$ cat src/rtl/coin_acceptor.sv
// Coin-slot front end: synchronises and debounces the two raw sensors, then issues
// single-cycle credit or reject pulses with a release-plus-gap lockout between coins.
module coin_acceptor #(
    parameter int DEBOUNCE_CYCLES = 4,
    parameter int GAP_CYCLES      = 2
) (
    input  logic clk,
    input  logic reset_n,
    input  logic coin_one_raw,
    input  logic coin_two_raw,
    input  logic accept_en,
    output logic rupee_one,
    output logic rupee_two,
    output logic coin_reject,
    output logic busy
);
    localparam int CNT_MAX = (DEBOUNCE_CYCLES > GAP_CYCLES) ? DEBOUNCE_CYCLES : GAP_CYCLES;
    localparam int CNT_W   = $clog2(CNT_MAX + 1);
    localparam logic [CNT_W-1:0] DEB_LAST = CNT_W'(DEBOUNCE_CYCLES);
    localparam logic [CNT_W-1:0] GAP_LAST = CNT_W'(GAP_CYCLES);
    localparam logic [CNT_W-1:0] CNT_ONE  = CNT_W'(1);

    typedef enum logic [1:0] {
        IDLE,
        DEBOUNCE,
        WAIT_RELEASE,
        GAP
    } state_t;

    logic [1:0]       meta_q;
    logic [1:0]       sync_q;
    state_t           state_q, state_d;
    logic [CNT_W-1:0] cnt_q, cnt_d;
    logic             type_q, type_d;
    logic             one_q, one_d;
    logic             two_q, two_d;
    logic             rej_q, rej_d;
    logic             busy_q;

    logic             s1, s2;
    logic             latched_hi, other_hi;
    logic [CNT_W-1:0] cnt_inc;

    assign s1         = sync_q[0];
    assign s2         = sync_q[1];
    // type_q = 0 means the ₹1 sensor is being debounced, 1 means the ₹2 sensor
    assign latched_hi = type_q ? s2 : s1;
    assign other_hi   = type_q ? s1 : s2;
    assign cnt_inc    = cnt_q + CNT_ONE;

    always_ff @(posedge clk) begin
        if (!reset_n) begin
            meta_q <= 2'b00;
            sync_q <= 2'b00;
        end else begin
            meta_q <= {coin_two_raw, coin_one_raw};
            sync_q <= meta_q;
        end
    end

    always_comb begin
        state_d = state_q;
        cnt_d   = cnt_q;
        type_d  = type_q;
        one_d   = 1'b0;
        two_d   = 1'b0;
        rej_d   = 1'b0;
        case (state_q)
            IDLE: begin
                if (s1 ^ s2) begin
                    state_d = DEBOUNCE;
                    type_d  = s2;
                    cnt_d   = CNT_ONE;
                end else if (s1 && s2) begin
                    rej_d   = 1'b1;
                    state_d = WAIT_RELEASE;
                    cnt_d   = '0;
                end
            end
            DEBOUNCE: begin
                if (!latched_hi) begin
                    // Dropped before the decision edge: a glitch, not a coin
                    state_d = IDLE;
                    cnt_d   = '0;
                end else if (other_hi) begin
                    rej_d   = 1'b1;
                    state_d = WAIT_RELEASE;
                    cnt_d   = '0;
                end else if (cnt_inc == DEB_LAST) begin
                    one_d   = accept_en && !type_q;
                    two_d   = accept_en && type_q;
                    rej_d   = !accept_en;
                    state_d = WAIT_RELEASE;
                    cnt_d   = '0;
                end else begin
                    cnt_d = cnt_inc;
                end
            end
            WAIT_RELEASE: begin
                if (s1 || s2) begin
                    cnt_d = '0;
                end else if (cnt_inc == DEB_LAST) begin
                    state_d = GAP;
                    cnt_d   = '0;
                end else begin
                    cnt_d = cnt_inc;
                end
            end
            GAP: begin
                if (cnt_inc == GAP_LAST) begin
                    state_d = IDLE;
                    cnt_d   = '0;
                end else begin
                    cnt_d = cnt_inc;
                end
            end
            default: begin
                state_d = WAIT_RELEASE;
                cnt_d   = '0;
            end
        endcase
    end

    // Reset parks in WAIT_RELEASE so a coin held across reset is never credited
    always_ff @(posedge clk) begin
        if (!reset_n) begin
            state_q <= WAIT_RELEASE;
            cnt_q   <= '0;
            type_q  <= 1'b0;
            one_q   <= 1'b0;
            two_q   <= 1'b0;
            rej_q   <= 1'b0;
            busy_q  <= 1'b1;
        end else begin
            state_q <= state_d;
            cnt_q   <= cnt_d;
            type_q  <= type_d;
            one_q   <= one_d;
            two_q   <= two_d;
            rej_q   <= rej_d;
            busy_q  <= (state_d != IDLE);
        end
    end

    assign rupee_one   = one_q;
    assign rupee_two   = two_q;
    assign coin_reject = rej_q;
    assign busy        = busy_q;
endmodule

$ cat config.mk
export PLATFORM = ihp-sg13g2
export DESIGN_NAME = coin_acceptor
export DESIGN_NICKNAME = d
export VERILOG_FILES = /design/src/rtl/coin_acceptor.sv
export SDC_FILE = /design/constraint.sdc
export NUM_CORES = 1
export LEC_CHECK = 0
export BUFFER_PORTS_ARGS = -buffer_cell sg13g2_buf_2
export CORE_MARGIN = 20
export CORE_UTILIZATION = 25
export DETAILED_ROUTE_END_ITERATION = 8
export HOLD_SLACK_MARGIN = 0.05
export PLACE_DENSITY_LB_ADDON = 0.15
export RECOVER_POWER = 100
export SYNTH_ARGS = -nofsm -noshare
export SYNTH_HDL_FRONTEND = slang
export SYNTH_SLANG_ARGS = --single-unit
$ cat constraint.sdc
create_clock -name clk -period 2.1 [get_ports clk]
set_input_delay 0.21 -clock clk [delete_from_list [all_inputs] [get_ports clk]]
set_output_delay 0.21 -clock clk [all_outputs]
set_load 0.1 [all_outputs]
==> flow_metrics.tcl, run 1 <==
set metrics [dict create \
    status "finished, final reports clean" \
    synth-warning-count 1 \
    numClockSinks 14 \
    clockPowerShare_pct 20.9 \
    path_max_fanout 8 \
    max_freq_mhz 939 \
    antennaDiodeCount 0 \
    synthCells 98 \
    io_buffers 8 \
    yosysTopAreaCellShare_pct 45.9 \
    path_class "reg2reg" \
    taps 0 \
    power_frac_comb_pct 9.0 \
    clkTransAtPathRegs_ns 0.05 \
    std_cell_rows 19 \
    ys_seq_area_share_pct 45.9 \
    clkLatencyLatePin_ns 0.18 \
    leakage_nw 243 \
    drtAntennaViolNets 0 \
    cts_tree "built" \
    die-area_mm2 0.0138 \
    cts-resized-gates 0 \
    power_frac_seq_pct 70.1 \
    layout_common_cells "14 x dfrbpq_1, 14 x tiehi, 11 x o21ai_1, 11 x buf_1, 10 x nor2_1" \
    synth_area_mm2 0.00150 \
    final_layout_size_suffix_gt1_share_pct 5.69 \
    start_util_pct 27.1 \
    period_share_pct 50.7 \
    critPathArrivalTime_ns 1.11 \
    grt_pass1_wl_mm 4.23 \
    crit_path_end_kind "register" \
    avgSynthCellArea_um2 15.3 \
    switching_share_pct 18.1 \
    cts_setup_buffers 0 \
    track_usage_pct 2.71 \
    root_buffer "buf_4" \
    synth_seq_cells 14 \
    intPower_w 0.000440 \
    cap_violations 0 \
    grt_max_degree 9 \
    nets 130 \
    globalplace.congestion 0.468 \
    htreeDepth 1 \
    first_pass_iters 4 \
    routed_wl_mm 2.50 \
    p_per_area_mw_per_mm2 327 \
    die_w_um 117 \
    place_hpwl_mm 1.94 \
    die_h_um 117 \
    synth.distinct_cells 26 \
    antenna_found_initial 0 \
    tns_ns 0 \
    n_fill_cell 397 \
    post_drt_wl_per_cell_um 20.3 \
    drt_iter0_drc 43 \
    relSlewSlack_pct 83.3 \
    dr_total_vias 711 \
    yosys.area.top_type "dfrbpq_1" \
    min_period_ns 1.06 \
    globalRoute.totalOverflow 0 \
    fanout_violations 0 \
    setup_viol 0 \
    syn2layout_area_growth_pct 10.2 \
    worstMarginPinSlew_ns 0.419 \
    cp.required_ns 2.15 \
    drc 0 \
    vias_per_cell 5.78 \
    worst_hold_path_type "in2reg" \
    synth_area_leaders "dfrbpq_1 46%, o21ai_1 6.7%, nor2_1 4.9%" \
    fin_worst_skew_ns 0.000372 \
    cts_buffer_depth 2 \
    num_io_pins 9 \
    floorplan.core_area_mm2 0.00552 \
    rsz0062_at_grt "false" \
    switching_power_w 0.0000977 \
    first_global_vias 688 \
    finalHoldViolCount 0 \
    numCtsBuffers 3 \
    vdd_drop_max_mv 2.00 \
    crit_path_start_kind "register" \
    cts_hold_buf 0 \
    fin_util_pct 29.9 \
    finalMaxSlewViolations 0 \
]
[worst max-delay path: stages (launching register included)]
cell and delay [ns]:
dfrbpq_1 0.26, buf_1 0.14, nor4_1 0.25, nor2b_1 0.09, xnor2_1 0.10, nor3_1 0.10
[per-stage QoR]
stage | worst slack, ns | cells | total power, W | cell area (um^2) | hold slack (ns)
floorplan | 1.32 | 111 | 0.000421 | 1590 | 0.249
global placement | 1.03 | 120 | 0.000432 | 1610 | 0.252
detailed placement | 1.04 | 120 | 0.000432 | 1610 | 0.253
CTS | 1.03 | 123 | 0.000546 | 1660 | 0.174
global route | 0.909 | 123 | 0.000560 | 1650 | 0.172
finish | 1.04 | 123 | 0.000538 | 1650 | 0.180
[path summary, 6_finish.rpt]
check / startpoint / to / slack [ns] / depth (start not counted)
worst min-delay path: coin_two_raw / meta_q[1] / 0.18 / 2
worst max register to register: state_q[0] / cnt_q[1] / 1.04 / 5
worst max-delay path: state_q[0] / cnt_q[1] / 1.04 / 5
worst min register to register: meta_q[1] / sync_q[1] / 0.27 / 1
[synth_stat cells]
cell type,n
nand3_1,4
nand3b_1,2
a21o_1,1
nor2_1,10
buf_8,3
a221oi_1,1
or2_1,1
tiehi,1
nand2_1,6
buf_1,1
xor2_1,1
a21oi_1,6
and2_1,5
nand2b_1,4
dfrbpq_1,14
mux2_1,1
o21ai_1,11
xnor2_1,1
a21oi_2,1
nor2b_1,4
buf_4,1
inv_1,7
nand4_1,3
nor4_1,2
a22oi_1,3
nor3_1,4
[per-layer routing]
layer / global-route usage, % / routed length, um / vias to the layer above
Metal5: 0 / 0 / -
Metal4: 0 / 53 / 0
Metal3: 4.28 / 1120 / 16
Metal2: 6.88 / 1330 / 313
Metal1: - / - / 382
[sequential cells by signal, indices dropped and copies added, names as in the netlist]
name	flops
cnt_q	3
meta_q	2
state_q	2
sync_q	2
busy	1
coin_reject	1
rupee_one	1
rupee_two	1
type_q	1
[kinds of logic after synthesis]
group                     share of synthesized area [%]
buffers and inverters                              8.74
DFF                                                45.9
muxes                                              1.21
and+or+nand+nor                                    26.5
xor gates and xnor gates                           1.94
AOI/OAI and AO/OA                                  15.3
other                                             0.485
[final cells by class]
cell class	count	area [um^2]	area share [%]
inverters	7	38.1	2.31
multi-input cells	71	671	40.7
repair buffers	14	107	6.50
clock buffers	3	43.5	2.64
tie cells	14	102	6.17
flip-flops and latches	14	686	41.6
[power groups by stage]
stage	clock network [W]	logic, W	registers (W)
finish	0.000112	0.0000483	0.000377
global route	0.000127	0.0000546	0.000379
CTS	0.000120	0.0000487	0.000377
detailed placement	0	0.0000485	0.000383
global placement	0	0.0000493	0.000383
floorplan	0	0.0000380	0.000383
No activity file was read; power rests on OpenSTA's default activity.
==> inputs of run 2 (changes only) <==
Clock period 2.1 ns to 0.9 ns, I/O delays scaled along.
==> run 2 against run 1 <==
Compared with the run above:
- cell area is 9.7% higher
- maximum frequency is 20% higher
- worst hold slack got worse by 0.12 ns
- critical endpoint is now busy
==> flow_metrics.tcl, run 2 (synthesis results as in run 1) <==
set metrics [dict create \
    status "finished, final reports clean" \
    first_pass_iters 4 \
    place_hpwl_mm 1.94 \
    min_period_ns 0.887 \
    routed_wl_mm 2.57 \
    cts_buffer_depth 2 \
    final_layout_size_suffix_gt1_share_pct 18.4 \
    cap_violations 0 \
    max_freq_mhz 1130 \
    n_fill_cell 382 \
    final_cells 136 \
    clkTransAtPathRegs_ns 0.05 \
    wl_metal4_um 81 \
    path_max_fanout 8 \
    relSlewSlack_pct 83.2 \
    max_stage_delay_ns 0.22 \
    final.setup.worst_slack_ns 0.0128 \
    post_drt_wl_per_cell_um 18.9 \
    root_buffer "buf_4" \
    tns_ns 0 \
    path_class "reg2reg" \
    finalHoldViolCount 0 \
    numClockSinks 14 \
    std_cell_rows 19 \
    cp.required_ns 0.94 \
    metal3_length_mm 1.15 \
    nets 143 \
    die_w_um 117 \
    placed_cells 129 \
    crit_path_end_kind "register" \
    die-area_mm2 0.0138 \
    crit_start "sync_q[1]" \
    crit_path_start_kind "register" \
    drt_iter0_drc 44 \
    top_register "cnt_q" \
    drtAntennaViolNets 0 \
    dr_total_vias 735 \
    grt_max_degree 9 \
    critPathArrivalTime_ns 0.93 \
    grt_pass1_wl_mm 4.02 \
    pre_cts_slack_ns -0.00361 \
    critPathCapture "busy" \
    reg2reg_from "sync_q[1]" \
    worst_hold_path_type "in2reg" \
    vias_per_cell 5.40 \
    clkLatencyLatePin_ns 0.17 \
    setup_viol 0 \
    leakage_nw 234 \
    cts_hold_buf 0 \
    die_h_um 117 \
    antenna_found_initial 0 \
    cts_tree "built" \
    htreeDepth 1 \
    num_io_pins 9 \
    floorplan.core_area_mm2 0.00552 \
    drc 0 \
    top_layer_used "Metal4" \
    vdd_drop_max_mv 5.46 \
    slowest_stage "dfrbpq_2" \
    p_per_area_mw_per_mm2 705 \
    globalplace.congestion 0.468 \
    antennaDiodeCount 0 \
    fin_worst_skew_ns 0.00186 \
    multi_input_area_um2 711 \
    fin_hold_ws_ns 0.0635 \
    r2r_slack_ns 0.01 \
    globalRoute.totalOverflow 0 \
    period_share_pct 98.6 \
    layout_common_cells "18 x buf_1, 14 x tiehi, 11 x o21ai_1" \
    start_util_pct 27.1 \
    fanout_violations 0 \
    io_buffers 8 \
    worstMarginPinSlew_ns 0.422 \
    finalMaxSlewViolations 0 \
    syn2layout_area_growth_pct 20.9 \
    taps 0 \
    timing.rr.end "busy" \
    r2r_cells 5 \
    total_power_w 0.00127 \
    crit_chain "buf_2 > inv_1 > o21ai_1 > a21oi_2 > nand4_1" \
    track_usage_pct 2.58 \
    final_common_cell "buf_1" \
    wl_metal2_mm 1.35 \
    first_global_vias 697 \
    seq_area_um2 695 \
    largest_reg_flops 3 \
    numCtsBuffers 3 \
]
==> run 2: worst min path at each step <==
stage                  from        end  slack (ns)  cells after the start
2_1_floorplan  coin_one_raw  meta_q[0]        0.18                      1
3_3_place_gp   coin_one_raw  meta_q[0]        0.25                      2
3_5_place_dp   coin_two_raw  meta_q[1]        0.25                      2
4_1_cts        coin_two_raw  meta_q[1]        0.06                      2
5_1_grt        coin_one_raw  meta_q[0]        0.05                      2
6_report       coin_two_raw  meta_q[1]        0.06                      2
==> run 2: routing by layer <==
| layer | vias up | track usage [%] |
|---|---|---|
| Metal5 | - | 0 |
| Metal4 | 0 | 0.0685 |
| Metal1 | 409 | - |
| Metal2 | 314 | 6.16 |
| Metal3 | 12 | 4.33 |
==> run 2: power by group <==
part	internal [W]	switching, W
Clock	0.000123	0.000128
Combinational	0.0000610	0.0000824
Sequential	0.000863	0.0000156
==> run 2: what timing repair did <==
action                     CTS  global route
setup buffers                0             4
hold endpoints to repair     0             0
gates resized for setup      2            13
pin swaps                    0             4
setup endpoints to repair    2             9
cloned                       0             0
==> run 2: final cells by class <==
| cell class | instances | share of cell area (%) |
|---|---|---|
| clock buffer | 3 | 2.41 |
| inverter | 7 | 2.11 |
| multi-input combinational | 71 | 39.4 |
| sequential | 14 | 38.5 |
| tie | 14 | 5.62 |
| timing repair buffer | 27 | 12.0 |
==> run 2: worst max-delay path: cells and delay by family (launching register included) <==
family	cells	cell delay [ns]
AO/OA/AOI/OAI	2	0.22
buffers and inverters	2	0.20
flip-flops	1	0.22
AND/OR/NAND/NOR	1	0.11
==> run 2: through the flow <==
stage | area [um^2] | utilization, %
6_report | 1810 | 32.8
5_1_grt | 1810 | 32.8
4_1_cts | 1730 | 31.4
3_5_place_dp | 1680 | 30.5
3_3_place_gp | 1680 | 30.5
2_1_floorplan | 1590 | -
==> inputs of run 3 (changes only) <==
Settings changed: PLACE_DENSITY_LB_ADDON 0.15 to default.
==> run 3 against run 2 <==
Compared with the run above:
- non-clock buffer count decreased by 2
- critical path depth unchanged
- cell count shrank 1.5%
==> flow_metrics.tcl, run 3 (synthesis results as in run 1) <==
set metrics [dict create \
    status "finished, final reports clean" \
    fin_worst_skew_ns 0.00363 \
    critPathTopFamily "simple AND/OR/NAND/NOR gates" \
    path_max_fanout 8 \
    cp.required_ns 0.95 \
    final_layout_size_suffix_gt1_share_pct 16.4 \
    clkLatencyLatePin_ns 0.18 \
    wl_metal4_um 119 \
    syn2layout_area_growth_pct 20.5 \
    routed_wl_mm 2.64 \
    floorplan.core_area_mm2 0.00552 \
    fin_util_pct 32.7 \
    final_common_cell "buf_1" \
    crit_chain "buf_8 > mux2_1 > nand2b_1 > nand2_1 > nand4_1" \
    grt_max_degree 9 \
    globalRoute.totalOverflow 0 \
    htreeDepth 1 \
    vias_per_cell 5.59 \
    die-area_mm2 0.0138 \
    root_buffer "buf_4" \
    drtAntennaViolNets 0 \
    final_area_mm2 0.00180 \
    total_power_w 0.00128 \
    antenna_found_initial 0 \
    taps 0 \
    fanout_violations 0 \
    globalplace.congestion 0.475 \
    largest_reg_flops 3 \
    n_fill_cell 394 \
    setup_viol 0 \
    post_drt_wl_per_cell_um 19.7 \
    placed_area_mm2 0.00168 \
    finalHoldViolCount 0 \
    tns_ns 0 \
    cp_num_buf_inv 1 \
    period_share_pct 93.3 \
    crit_path_end_kind "register" \
    vdd_drop_max_mv 6.18 \
    switching_share_pct 18.0 \
    antennaDiodeCount 0 \
    path_class "reg2reg" \
    min_period_ns 0.840 \
    numClockSinks 14 \
    cts_buffer_depth 2 \
    switching_power_w 0.000230 \
    slowest_stage "dfrbpq_2" \
    worstMarginPinSlew_ns 0.421 \
    dr_total_vias 749 \
    nets 141 \
    die_w_um 117 \
    metal3_length_mm 1.09 \
    max_stage_delay_ns 0.22 \
    track_usage_pct 2.59 \
    worst_hold_path_type "in2reg" \
    critPathArrivalTime_ns 0.89 \
    drc 0 \
    start_util_pct 27.1 \
    top_register "cnt_q" \
    clockPowerShare_pct 19.9 \
    intPower_w 0.00105 \
    finalMaxSlewViolations 0 \
    place_hpwl_mm 1.96 \
    wl_metal2_mm 1.43 \
    first_global_vias 699 \
    fin_hold_ws_ns 0.0575 \
    power_frac_seq_pct 68.8 \
    num_io_pins 9 \
    grt_pass1_wl_mm 4.02 \
    numCtsBuffers 3 \
    io_buffers 8 \
    crit_path_start_kind "register" \
    power_frac_comb_pct 11.3 \
    top_layer_used "Metal4" \
    clkTransAtPathRegs_ns 0.05 \
    p_per_area_mw_per_mm2 710 \
    cts_tree "built" \
    die_h_um 117 \
    leakage_nw 232 \
    max_freq_mhz 1190 \
    std_cell_rows 19 \
    cap_violations 0 \
    relSlewSlack_pct 83.2 \
    drt_iter0_drc 44 \
    first_pass_iters 4 \
    layout_common_cells "16 x buf_1, 14 x tiehi, 11 x o21ai_1" \
]
run 3: changes by cell type in the layout (fill, tap and decap cells not counted), sizes merged:
cell | before | now
dlygate4sd3 | 0 | 1
buf | 30 | 27
run 3: final cells by class:
type / count / area [um^2] / area share, %
flip-flops and latches: 14 / 695 / 38.6
tie cells: 14 / 102 / 5.64
clock buffers: 3 / 43.5 / 2.42
inverters: 7 / 38.1 / 2.11
repair buffers: 25 / 225 / 12.5
multi-input cells: 71 / 699 / 38.8
run 3: per-layer routing:
layer   global-route usage (%)  vias to the layer above
Metal1                       -                      403
Metal2                    6.68                      321
Metal3                    4.02                       25
Metal4                       0                        0
Metal5                       0                        -
run 3: through the flow:
stage | worst slack [ns] | cells
finish | 0.0602 | 134
global route | -0.00182 | 134
CTS | 0.00723 | 130
detailed placement | 0.0131 | 127
global placement | 0.0301 | 127
floorplan | 0.121 | 111
run 3: final timing paths:
| kind | to | start | slack [ns] | cells past startpoint |
|---|---|---|---|---|
| setup / recovery | busy | sync_q[1] | 0.06 | 5 |
| setup reg to reg | busy | sync_q[1] | 0.06 | 5 |
| hold reg to reg | sync_q[0] | meta_q[0] | 0.27 | 1 |
| hold / removal | meta_q[1] | coin_two_raw | 0.06 | 2 |
run 3: what timing repair did:
item / CTS / global route
hold buffers: 0 / 1
cloned: 0 / 0
setup buffers: 0 / 3
gates resized for setup: 2 / 10
pin swaps: 0 / 1
endpoints found under the setup margin: 4 / 9
hold endpoints to repair: 0 / 1
run 3: power groups by stage:
stage	Clock [W]	Combinational [W]	Sequential, W
5_1_grt	0.000292	0.000158	0.000880
3_5_place_dp	0	0.000130	0.000887
3_3_place_gp	0	0.000127	0.000887
4_1_cts	0.000266	0.000131	0.000876
6_report	0.000254	0.000145	0.000880
2_1_floorplan	0	0.0000887	0.000894
